--- src/rtl/present_enc_iter_if.sv ---
// Request/response handshake bundle for the iterative PRESENT encryption core.
// The master side supplies plaintext and key and consumes ciphertext; the core is the slave.
interface present_enc_iter_if #(
  parameter int KEY_WIDTH = 80
);
  logic                 req_valid;
  logic                 req_ready;
  logic [63:0]          req_data;
  logic [KEY_WIDTH-1:0] req_key;
  logic                 rsp_valid;
  logic                 rsp_ready;
  logic [63:0]          rsp_data;

  modport master (
    output req_valid,
    output req_data,
    output req_key,
    output rsp_ready,
    input  req_ready,
    input  rsp_valid,
    input  rsp_data
  );

  modport slave (
    input  req_valid,
    input  req_data,
    input  req_key,
    input  rsp_ready,
    output req_ready,
    output rsp_valid,
    output rsp_data
  );
endinterface

--- src/rtl/present_enc_iter.sv ---
// Iterative PRESENT encryption core that computes one round per clock with an on-the-fly key schedule.
// The key schedule supports 80-bit and 128-bit keys and a reduced round count for testing.
module present_enc_iter #(
  parameter int KEY_WIDTH = 80,
  parameter int ROUNDS    = 31
) (
  input  logic               clk,
  input  logic               rst_n,
  present_enc_iter_if.slave  enc_io
);

  if (!(KEY_WIDTH == 80 || KEY_WIDTH == 128)) begin : g_bad_key_width
    $error("present_enc_iter: KEY_WIDTH must be 80 or 128");
  end

  if (ROUNDS < 1 || ROUNDS > 31) begin : g_bad_rounds
    $error("present_enc_iter: ROUNDS must be in 1..31");
  end

  typedef enum logic [1:0] {
    IDLE  = 2'd0,
    ROUND = 2'd1,
    DONE  = 2'd2
  } fsm_e;

  localparam logic [4:0] LAST_RC = 5'(ROUNDS);

  fsm_e                 fsm_q, fsm_d;
  logic [63:0]          state_q, state_d;
  logic [KEY_WIDTH-1:0] key_q, key_d;
  logic [4:0]           rc_q, rc_d;

  logic [63:0]          round_key;
  logic [KEY_WIDTH-1:0] key_rot;
  logic [KEY_WIDTH-1:0] key_next;

  function automatic logic [3:0] sbox(input logic [3:0] x);
    logic [3:0] y;
    case (x)
      4'h0: y = 4'hC;
      4'h1: y = 4'h5;
      4'h2: y = 4'h6;
      4'h3: y = 4'hB;
      4'h4: y = 4'h9;
      4'h5: y = 4'h0;
      4'h6: y = 4'hA;
      4'h7: y = 4'hD;
      4'h8: y = 4'h3;
      4'h9: y = 4'hE;
      4'hA: y = 4'hF;
      4'hB: y = 4'h8;
      4'hC: y = 4'h4;
      4'hD: y = 4'h7;
      4'hE: y = 4'h1;
      default: y = 4'h2;
    endcase
    return y;
  endfunction

  function automatic logic [63:0] s_layer(input logic [63:0] x);
    logic [63:0] y;
    y = '0;
    for (int n = 0; n < 16; n++) begin
      y[4*n +: 4] = sbox(x[4*n +: 4]);
    end
    return y;
  endfunction

  // Bit i moves to 16*i mod 63; bit 63 stays in place.
  function automatic logic [63:0] p_layer(input logic [63:0] x);
    logic [63:0] y;
    y     = '0;
    y[63] = x[63];
    for (int i = 0; i < 63; i++) begin
      y[(16*i) % 63] = x[i];
    end
    return y;
  endfunction

  assign round_key = key_q[KEY_WIDTH-1 -: 64];
  assign key_rot   = {key_q[KEY_WIDTH-62:0], key_q[KEY_WIDTH-1:KEY_WIDTH-61]};

  // Key schedule step: rotate left by 61, substitute the top nibble(s), then fold in the round counter.
  if (KEY_WIDTH == 128) begin : g_key128
    always_comb begin
      key_next          = key_rot;
      key_next[127:124] = sbox(key_rot[127:124]);
      key_next[123:120] = sbox(key_rot[123:120]);
      key_next[66:62]   = key_rot[66:62] ^ rc_q;
    end
  end else begin : g_key80
    always_comb begin
      key_next        = key_rot;
      key_next[79:76] = sbox(key_rot[79:76]);
      key_next[19:15] = key_rot[19:15] ^ rc_q;
    end
  end

  always_ff @(posedge clk or negedge rst_n) begin
    if (!rst_n) begin
      fsm_q   <= IDLE;
      state_q <= '0;
      key_q   <= '0;
      rc_q    <= '0;
    end else begin
      fsm_q   <= fsm_d;
      state_q <= state_d;
      key_q   <= key_d;
      rc_q    <= rc_d;
    end
  end

  always_comb begin
    fsm_d = fsm_q;
    case (fsm_q)
      IDLE:    if (enc_io.req_valid) fsm_d = ROUND;
      ROUND:   if (rc_q == LAST_RC)  fsm_d = DONE;
      DONE:    if (enc_io.rsp_ready) fsm_d = IDLE;
      default: fsm_d = IDLE;
    endcase
  end

  // The datapath only moves on acceptance and during rounds; DONE holds the result steady under backpressure.
  always_comb begin
    state_d = state_q;
    key_d   = key_q;
    rc_d    = rc_q;
    case (fsm_q)
      IDLE: begin
        if (enc_io.req_valid) begin
          state_d = enc_io.req_data;
          key_d   = enc_io.req_key;
          rc_d    = 5'd1;
        end
      end
      ROUND: begin
        state_d = p_layer(s_layer(state_q ^ round_key));
        key_d   = key_next;
        rc_d    = rc_q + 5'd1;
      end
      default: ;
    endcase
  end

  // Outputs decode registered state only, so no input reaches an output combinationally.
  always_comb begin
    enc_io.req_ready = 1'b0;
    enc_io.rsp_valid = 1'b0;
    enc_io.rsp_data  = '0;
    case (fsm_q)
      IDLE: enc_io.req_ready = 1'b1;
      DONE: begin
        enc_io.rsp_valid = 1'b1;
        enc_io.rsp_data  = state_q ^ round_key;
      end
      default: ;
    endcase
  end

endmodule

--- src/flat_wrapper.sv ---
// flat-port wrapper written by rule: the top's interface ports become plain ports
module present_enc_iter_flat 
#(
  parameter int KEY_WIDTH = 80,
  parameter int ROUNDS    = 31
)
  (clk, rst_n, enc_io_req_valid, enc_io_req_data, enc_io_req_key, enc_io_rsp_ready, enc_io_req_ready, enc_io_rsp_valid, enc_io_rsp_data);
  present_enc_iter_if #(.KEY_WIDTH(KEY_WIDTH)) enc_io_i ();
  input  logic clk;
  input  logic rst_n;
  input wire logic [$bits(enc_io_i.req_valid)-1:0] enc_io_req_valid;
  input wire logic [$bits(enc_io_i.req_data)-1:0] enc_io_req_data;
  input wire logic [$bits(enc_io_i.req_key)-1:0] enc_io_req_key;
  input wire logic [$bits(enc_io_i.rsp_ready)-1:0] enc_io_rsp_ready;
  output wire logic [$bits(enc_io_i.req_ready)-1:0] enc_io_req_ready;
  output wire logic [$bits(enc_io_i.rsp_valid)-1:0] enc_io_rsp_valid;
  output wire logic [$bits(enc_io_i.rsp_data)-1:0] enc_io_rsp_data;
  assign enc_io_i.req_valid = enc_io_req_valid;
  assign enc_io_i.req_data = enc_io_req_data;
  assign enc_io_i.req_key = enc_io_req_key;
  assign enc_io_i.rsp_ready = enc_io_rsp_ready;
  assign enc_io_req_ready = enc_io_i.req_ready;
  assign enc_io_rsp_valid = enc_io_i.rsp_valid;
  assign enc_io_rsp_data = enc_io_i.rsp_data;
  present_enc_iter #(.KEY_WIDTH(KEY_WIDTH), .ROUNDS(ROUNDS)) u_core (.clk(clk), .rst_n(rst_n), .enc_io(enc_io_i));
endmodule
--- config.mk ---
export PLATFORM = ihp-sg13g2
export DESIGN_NAME = present_enc_iter_flat
export DESIGN_NICKNAME = d
export VERILOG_FILES = /design/src/rtl/present_enc_iter_if.sv /design/src/rtl/present_enc_iter.sv /design/src/flat_wrapper.sv
export SDC_FILE = /design/constraint.sdc
export NUM_CORES = 1
export LEC_CHECK = 0
export ABC_AREA = 1
export BUFFER_PORTS_ARGS = -buffer_cell sg13g2_buf_4
export CAP_MARGIN = 20
export CORE_MARGIN = 25
export CORE_UTILIZATION = 52
export CTS_CLUSTER_SIZE = 5
export DETAILED_ROUTE_END_ITERATION = 12
export PLACE_DENSITY_LB_ADDON = 0.08
export REMOVE_ABC_BUFFERS = 1
export SLEW_MARGIN = 25
export SYNTH_ARGS = -nofsm -noshare
export SYNTH_HDL_FRONTEND = slang
export SYNTH_SLANG_ARGS = --single-unit
--- constraint.sdc ---
create_clock -name clk -period 1 [get_ports clk]
set_clock_uncertainty 0.15 [all_clocks]
set_input_delay 0.05 -clock clk [delete_from_list [all_inputs] [get_ports clk]]
set_output_delay 0.05 -clock clk [all_outputs]
set_load 0.005 [all_outputs]
==> results of run 1 <==
==> cells by family after synthesis <==
group	Yosys count	synth area share
AND/OR/NAND/NOR	722	0.3074
AO/OA/AOI/OAI	312	0.1570
buffers and inverters	227	0.07867
flip-flops	151	0.3970
XOR/XNOR	77	0.05998
==> synth_stat cells, drive strengths merged (13+ instances only) <==
cell type	number	area (µm²)
o21ai	145	1315
dfrbpq	151	7397
a22oi	21	227.8
nand2	351	2587
a21oi	131	1188
xnor2	29	420.9
nand3	106	961.6
a21o	13	165.1
xor2	48	696.7
nand2b	96	876.4
buf	75	636.9
nor2	151	1096
inv	152	829.2
==> metrics by stage <==
stage	hold slack (ns)	TNS [ns]	instances	utilization	cell area [µm²]
floorplan	-0.01843	-869.37	1414	-	18000
CTS	0.02166	-63.29	2423	0.9793	34220
global placement	0.06864	-34.22	2146	0.7326	25600
detailed placement	0.05919	-41.06	2147	0.7328	25600
==> timing repair <==
item                                    CTS
hold buffers                            147
endpoints found under the setup margin  217
gates resized for setup                 483
setup buffers                            87
hold endpoints to repair                174
pin swaps                               143
==> out/qor.txt, run 1 <==
Ys flop type = dfrbpq_1
Tool Error = [ERROR DPL-0038] Utilization greater than 100%, impossible to legalize
Syn Std Cell Area = 0.01864 mm²
Rows = 49
Post-DP HPWL = 45720 µm
CTS Root Cell = buf_8
Final RePlAce weighted congestion = 0.5514
Register area share after synthesis = 0.3970
Worst setup endpoint GRT = enc_io_rsp_data[11]
Post-Place Worst Slack = -0.3747 ns
Num CTS Buffers = 49
Number of buffer cells added on primary ports = 213
H-tree Lvls = 5
Top-level port count = 214
Failed at = global routing (5_1_grt)
Chip height = 239.3 µm
Die W = 239.3 µm
Distinct cell type count after synthesis = 22
Status = aborted with a tool error
FF+latch count, synth = 151
Syn avg cell area = 12.52 µm²
Cells after Synth = 1489
Clock Sinks = 151
Yosys Warn Count = 1
WEP type = top-level output
Largest net degree at the start of global routing = 17
CTS max path bufs = 3
Starting density of the core = 0.5334
==> inputs of run 2 (changes only) <==
CORE_UTILIZATION = 40   (was 52)
CTS_CLUSTER_SIZE = not set   (was 5)
PLACE_DENSITY_LB_ADDON = 0.15   (was 0.08)
clock period = 1.3 ns   (was 1 ns; I/O delays follow)
==> out/qor.txt, run 2 <==
FMAX = 678.1 MHz
Period utilisation layout = 1.134
H-tree Lvls = 5
Number of buffer cells added on primary ports = 213
Reg2Reg Depth = 8
CP Cell Sequence = buf_2 -> buf_8 -> nor2_2 -> inv_4 -> buf_16 -> buf_16 -> nor2_2 -> buf_8
FF+latch count, synth = 151
CP Capture Point = enc_io_rsp_data[56]
Rows = 56
Core box area = 0.04552 mm²
TritonCTS clock tree = done
Die W = 265.8 µm
Post-layout min period = 1.475 ns
Die area = 0.07067 mm²
Most frequent cells in the layout = 312 x nand2_1, 200 x buf_4, 165 x buf_1
First-pass GRT wire length = 84740 µm
Relative slew slack = 0.9014
Total grt overflow = 0
Bufs and invs on worst path = 6
CP max stage cell = dfrbpq_1
# diodes = 0
Synth top cells by count = 340 x nand2_1, 151 x dfrbpq_1, 151 x inv_1, 151 x nor2_1, 145 x o21ai_1
RR Endpoint = u_core.state_q[56]
Max-fanout violation count = 1
Nature of the critical path endpoint = primary output
Routed WL per cell = 27.50 µm
Register area share after synthesis = 0.3970
Vias in the first global route = 11970
DR vias/cell = 5.611
Multi-input logic area = 0.01015 mm²
Biggest regs = u_core.key_q: 80 flops, u_core.state_q: 64 flops, u_core.rc_q: 5 flops
R2r startpoint = u_core.fsm_q[0]
Worst-skew pair later-pin latency = 0.37 ns
HP Class = in2reg
Syn avg cell area = 12.52 µm²
Post-DP HPWL = 45590 µm
Initial antenna violation count = 0
Cells after Synth = 1489
CTS Root Cell = buf_8
Clock Sinks = 151
R2R Setup Slk = -0.08 ns
Largest net degree at the start of global routing = 17
DR WL Metal3 = 26080 µm
DR iter-0 viols = 797
Max Cap Viol = 0
# fillers = 2296
Gr usage total = 0.1061
Fin nets = 2279
Distinct cell type count after synthesis = 22
Max Used Layer = Metal5
CTS max path bufs = 3
Setup CP Type = reg2out
Area contributors post-synth = dfrbpq_1 40%, nand2_1 13%, o21ai_1 7.1%
Crit-path max FO = 7
Critical path depth in cells = 8
Most numerous cell in the Yosys netlist = nand2_1
Detailed-routing wirelength on Metal2 = 30590 µm
Commonest non-fill, non-tap cell in the layout = nand2_1
# DRC = 0
Worst slew pin tran = 0.2473 ns
Setup crit start = u_core.fsm_q[0]
Fin Setup TNS = -7.325 ns
Worst path top cell family by delay = buffers and inverters
Ys flop type = dfrbpq_1
Slack of the critical path = -0.1748 ns
Chip height = 265.8 µm
Final Max Slew Viols = 0
Max reg flops = 80
Final Hold Vio Count = 0
Routed wl Metal4 = 2098 µm
Worst Path Arrival = 1.26 ns
Tap cell instance count = 0
Yosys Warn Count = 1
Startpoint Class = flop
Worst-path clk slew = 0.03 ns
Final RePlAce weighted congestion = 0.5245
Routed Antenna Nets = 0
Top-level port count = 214
Share of layout cells above drive strength 1 = 0.2493
Worst path max stage delay = 0.17 ns
Yosys top cell area share = 0.3970
CP required = 1.09 ns
Reg area = 0.007414 mm²
Drt pass-1 iters = 5
Status = complete, but fails checks
Cell taking the most area after synthesis = dfrbpq_1
Synth-to-layout area growth = 59.41%
Most flops, register = u_core.key_q
Final wirelength = 58790 µm
Vias = 12000
Unrepaired setup endpoints after global routing = true
Starting density of the core = 0.4094
Failing checks = max-fanout violations, negative setup slack
Syn Std Cell Area = 0.01864 mm²
Hold slack = 0.1111 ns
Core Util, Final = 0.6526
Final setup fails = 74
Num CTS Buffers = 49
-- run 2: worst min-delay path by stage --
stage	from	to	slack (ns)	depth (start not counted)
final	enc_io_req_valid	u_core.rc_q[2]	0.11	3
after global routing	enc_io_req_valid	u_core.rc_q[2]	0.09	3
after CTS	enc_io_req_valid	u_core.rc_q[2]	0.1	3
after detailed placement	enc_io_req_valid	u_core.rc_q[2]	0.10	2
after global placement	enc_io_req_valid	u_core.rc_q[2]	0.11	2
after floorplan	enc_io_req_valid	u_core.rc_q[2]	-0.003	1
-- run 2: tightest hold or removal path: stages --
cell and delay, ns:
dlygate4sd3_1 0.35, buf_4 0.10, a221oi_1 0.07
-- run 2: logic make-up (layout without fill, tap and decap cells) --
kind of cell	Yosys count	count (layout)	share of synthesized area
and+or+nand+nor	722	722	0.3074
buffers and inverters	227	876	0.07867
DFF	151	151	0.3970
xor gates and xnor gates	77	77	0.05998
AOI/OAI and AO/OA	312	312	0.1570
-- run 2: what timing repair did --
item,4_1_cts,5_1_grt
endpoints found under the setup margin,88,199
pin swaps,42,77
gates resized for setup,97,209
hold buffers,147,0
setup buffers,21,50
cloned,0,0
hold endpoints to repair,175,0
-- run 2: final cells by class --
class                           count  area share
Timing Repair Buffer              666      0.3279
Sequential cell                   151      0.2496
Clock buffer                       49     0.05063
Multi-Input combinational cell   1111      0.3415
Clock inverter                      9    0.001649
Inverter                          152     0.02871
-- run 2: per-stage QoR --
stage	cell area, µm²	cells	worst slack [ns]
after floorplan	18000	1414	-5.813
after global routing	29710	2138	-0.2550
after CTS	28010	2091	-0.1671
after global placement	23330	1867	-0.1778
after detailed placement	23340	1868	-0.1777
final	29710	2138	-0.1748
-- run 2: layer usage --
layer	track usage	up-vias
Metal5	0	-
Metal4	0.001109	3
Metal1	-	6218
Metal2	0.2596	5477
Metal3	0.1724	298
Power of run 2 is left out: the tool's default activity adds up to more than one toggle a clock period on the data nets, which glitch-free logic cannot reach.
==> inputs of run 3 (changes only) <==
clock period = 1.4 ns   (was 1.3 ns; I/O delays follow)
==> out/qor.txt, run 3 (same netlist as run 2, synthesis figures left out) <==
Status = complete, but fails checks
Failing checks = max-fanout violations, negative setup slack
Area after DPL = 0.02274 mm²
Chip height = 265.8 µm
Final wirelength = 57420 µm
Num CTS Buffers = 49
Synth-to-layout area growth = 49.41%
Starting density of the core = 0.4094
Worst Hold Path Cells = 3
Routed Antenna Nets = 0
Crit-path max FO = 4
Worst slew pin tran = 0.2603 ns
RR Endpoint = u_core.state_q[2]
Rows = 56
Nature of the critical path endpoint = primary output
Tap cell instance count = 0
Vias in the first global route = 11990
# DRC = 0
Setup CP Type = reg2out
CTS Root Cell = buf_8
Post-Place Worst Slack = 0.02928 ns
Post-DP HPWL = 45040 µm
Final Max Slew Viols = 0
Final instance area = 0.02784 mm²
Gr usage total = 0.1048
Share of layout cells above drive strength 1 = 0.1984
Max-fanout violation count = 1
Post-layout min period = 1.477 ns
Final setup fails = 56
Routed WL per cell = 27.86 µm
Reg area = 0.007408 mm²
First-pass GRT wire length = 83960 µm
Final RePlAce weighted congestion = 0.5312
Max reg flops = 80
Final Hold Vio Count = 0
Most frequent cells in the layout = 336 x nand2_1, 202 x buf_4, 155 x inv_1
Vias = 11680
# fillers = 2436
Worst-skew pair later-pin latency = 0.38 ns
Most flops, register = u_core.key_q
H-tree Lvls = 5
TritonCTS clock tree = done
Largest net degree at the start of global routing = 17
Biggest regs = u_core.key_q: 80 flops, u_core.state_q: 64 flops, u_core.rc_q: 5 flops
Fin nets = 2202
Reg2Reg Depth = 8
Die area = 0.07067 mm²
Core box area = 0.04552 mm²
Die W = 265.8 µm
R2R Setup Slk = 0.07 ns
DR vias/cell = 5.665
Period utilisation layout = 1.055
Commonest non-fill, non-tap cell in the layout = nand2_1
HP Class = in2reg
Drt pass-1 iters = 5
Slack of the critical path = -0.07717 ns
Hold Crit Start = enc_io_rsp_ready
R2r startpoint = u_core.fsm_q[0]
# diodes = 0
Worst-path clk slew = 0.03 ns
Top-level port count = 214
Relative slew slack = 0.8962
FMAX = 677.0 MHz
Initial antenna violation count = 0
Dpl cells = 1818
Total grt overflow = 0
Worst Path Arrival = 1.26 ns
CTS max path bufs = 3
Clock Sinks = 151
Max Cap Viol = 0
DR iter-0 viols = 667
Post-route insts no fill = 2061
Unrepaired setup endpoints after global routing = true
CP required = 1.18 ns
Startpoint Class = flop
Hold EP = u_core.fsm_q[1]
Multi-input logic area = 0.009934 mm²
Fin Setup TNS = -1.083 ns
Number of buffer cells added on primary ports = 213
-- run 3: worst max path at each step --
stage                                      to  slack [ns]             from
after floorplan              u_core.key_q[15]       -5.71  u_core.fsm_q[0]
after global placement       u_core.key_q[72]        0.08  u_core.fsm_q[0]
final                     enc_io_rsp_data[36]       -0.08  u_core.fsm_q[0]
after CTS                 enc_io_rsp_data[56]       -0.04  u_core.fsm_q[0]
after detailed placement   u_core.state_q[53]        0.03  u_core.fsm_q[0]
after global routing      enc_io_rsp_data[36]       -0.16  u_core.fsm_q[0]
-- run 3: per-stage QoR --
stage / util / hold WS [ns]
global route: 0.6117 / 0.06692
CTS: 0.5936 / 0.08223
floorplan: - / 0.001567
finish: 0.6117 / 0.09715
global placement: 0.4996 / 0.1071
detailed placement: 0.4996 / 0.1068
-- run 3: what timing repair did --
item                                    in CTS  in global routing
setup buffers                               14                 28
gates resized for setup                     42                109
endpoints found under the setup margin      64                173
hold endpoints to repair                   159                  0
hold buffers                               147                  0
pin swaps                                    9                 38
-- run 3: critical path, cell delays in order (launching register included) --
cell      delay, ns
dfrbpq_2       0.20
buf_8          0.08
nor2_2         0.08
inv_2          0.05
buf_8          0.09
buf_16         0.08
buf_1          0.11
nor2_1         0.09
buf_4          0.11
-- run 3: final cells by class --
cell class,count,share of cell area
multi-input cells,1111,0.3568
repair buffers,589,0.2913
flip-flops and latches,151,0.2661
clock buffers,49,0.05402
inverters,152,0.03011
clock inverters,9,0.001759
-- run 3: routing by layer --
layer	vias up	GRT usage	routed length, µm
Metal1	6043	-	-
Metal2	5348	0.2508	29410
Metal3	285	0.1748	26340
Metal4	0	0.001109	1679
Metal5	-	0	0
Power of run 3 is left out for the same reason.
==> inputs of run 4 (changes only) <==
CELL_PAD_IN_SITES_DETAIL_PLACEMENT = 0   (was not set)
CELL_PAD_IN_SITES_GLOBAL_PLACEMENT = 2   (was not set)
CORE_UTILIZATION = 34   (was 40)
==> out/qor.txt, run 4 (same netlist as run 2, synthesis figures left out) <==
Final setup fails = 0
DR vias/cell = 5.541
Gr usage total = 0.09693
Crit-path max FO = 7
Starting density of the core = 0.3465
DR iter-0 viols = 541
Nature of the critical path endpoint = primary output
Most frequent cells in the layout = 336 x nand2_1, 189 x buf_1, 187 x buf_4
Share of layout cells above drive strength 1 = 0.2109
Post-layout min period = 1.381 ns
DR WL Metal3 = 28500 µm
Worst-path clk slew = 0.03 ns
CP required = 1.18 ns
Top-level port count = 214
Bufs and invs on worst path = 5
Startpoint Class = flop
Status = complete, but fails checks
FMAX = 723.9 MHz
Die area = 0.08072 mm²
CP max stage cell = dfrbpq_2
Worst path max stage delay = 0.20 ns
Chip height = 284.1 µm
First-pass GRT wire length = 88390 µm
Max reg flops = 80
Routed Antenna Nets = 0
Vias = 11660
CP Cell Sequence = buf_8 -> nor2_2 -> inv_4 -> buf_16 -> buf_8 -> nor2_1 -> buf_4
Final Hold Vio Count = 0
Max-fanout violation count = 1
Worst slew pin tran = 0.3192 ns
H-tree Lvls = 5
Period utilisation layout = 0.9868
Largest net degree at the start of global routing = 17
Total grt overflow = 0
Drt pass-1 iters = 4
Unrepaired setup endpoints after global routing = true
Most flops, register = u_core.key_q
Post-DP HPWL = 48530 µm
Worst-skew pair later-pin latency = 0.38 ns
Worst path top cell family by delay = buffers and inverters
Core box area = 0.05379 mm²
Fin nets = 2246
CTS Root Cell = buf_8
# diodes = 0
Relative slew slack = 0.8727
Final Max Slew Viols = 0
Rows = 61
Synth-to-layout area growth = 53.32%
Failing checks = max-fanout violations
Detailed-routing wirelength on Metal2 = 31210 µm
TritonCTS clock tree = done
CTS max path bufs = 3
Most common cell on crit path = buf_8
Routed WL per cell = 28.98 µm
Die W = 284.1 µm
Vias in the first global route = 12200
Biggest regs = u_core.key_q: 80 flops, u_core.state_q: 64 flops, u_core.rc_q: 5 flops
Clock Sinks = 151
Final wirelength = 61010 µm
Max Cap Viol = 0
# DRC = 0
Setup CP Type = reg2out
HP Class = in2reg
Worst Path Arrival = 1.16 ns
Commonest non-fill, non-tap cell in the layout = nand2_1
Fin Setup TNS = 0 ns
Final RePlAce weighted congestion = 0.5314
Number of buffer cells added on primary ports = 213
Tap cell instance count = 0
Num CTS Buffers = 49
Initial antenna violation count = 0
Routed wl Metal4 = 1285 µm
-- run 4: cell count changes in the layout (fill, tap and decap cells not counted), sizes merged --
cell and delta:
buf +44
-- run 4: path summary, 6_finish.rpt --
| path | startpoint | to | slack [ns] | cells past startpoint |
|---|---|---|---|---|
| setup / recovery | u_core.fsm_q[0] | enc_io_rsp_data[39] | 0.02 | 7 |
| hold / removal | enc_io_req_valid | u_core.rc_q[2] | 0.12 | 3 |
| setup reg to reg | u_core.state_q[34] | u_core.state_q[24] | 0.05 | 7 |
| hold reg to reg | u_core.state_q[35] | u_core.state_q[35] | 0.15 | 2 |
| max in group asynchronous | rst_n | u_core.state_q[56] | 0.39 | 4 |
| min in group asynchronous | rst_n | u_core.state_q[19] | 0.26 | 3 |
-- run 4: area by class of cell --
type / instances / area, µm²
Timing Repair Buffer: 633 / 8740
Fill cell: 3151 / 25220
Multi-Input combinational cell: 1111 / 10020
Clock inverter: 9 / 48.99
Inverter: 152 / 849.1
Clock buffer: 49 / 1504
Sequential cell: 151 / 7414
-- run 4: worst min-delay path, stage by stage --
cell           delay [ns]
dlygate4sd3_1        0.36
buf_4                0.11
a221oi_1             0.07
-- run 4: metal layers --
layer   part of all wire  GRT usage
Metal2              0.51     0.2276
Metal3              0.47     0.1653
Metal4             0.021  0.0006881
Metal5           0.00026          0
-- run 4: what timing repair did --
action,4_1_cts,5_1_grt
pin swaps,20,65
hold buffers,147,0
setup endpoints to repair,122,95
cloned,0,0
hold endpoints to repair,169,0
gates resized for setup,80,103
setup buffers,23,34
-- run 4: metrics by stage --
stage | worst slack [ns] | cells | util | hold slack (ns) | area (µm²)
2_1_floorplan | -5.713 | 1414 | - | 0.001567 | 18000
3_3_place_gp | -0.1237 | 1841 | 0.4291 | 0.1211 | 23080
3_5_place_dp | -0.2692 | 1844 | 0.4295 | 0.1080 | 23100
4_1_cts | -0.002516 | 2072 | 0.5140 | 0.09432 | 27650
5_1_grt | -0.05684 | 2105 | 0.5312 | 0.1005 | 28570
6_report | 0.01852 | 2105 | 0.5312 | 0.1152 | 28570
Power of run 4 is left out for the same reason.
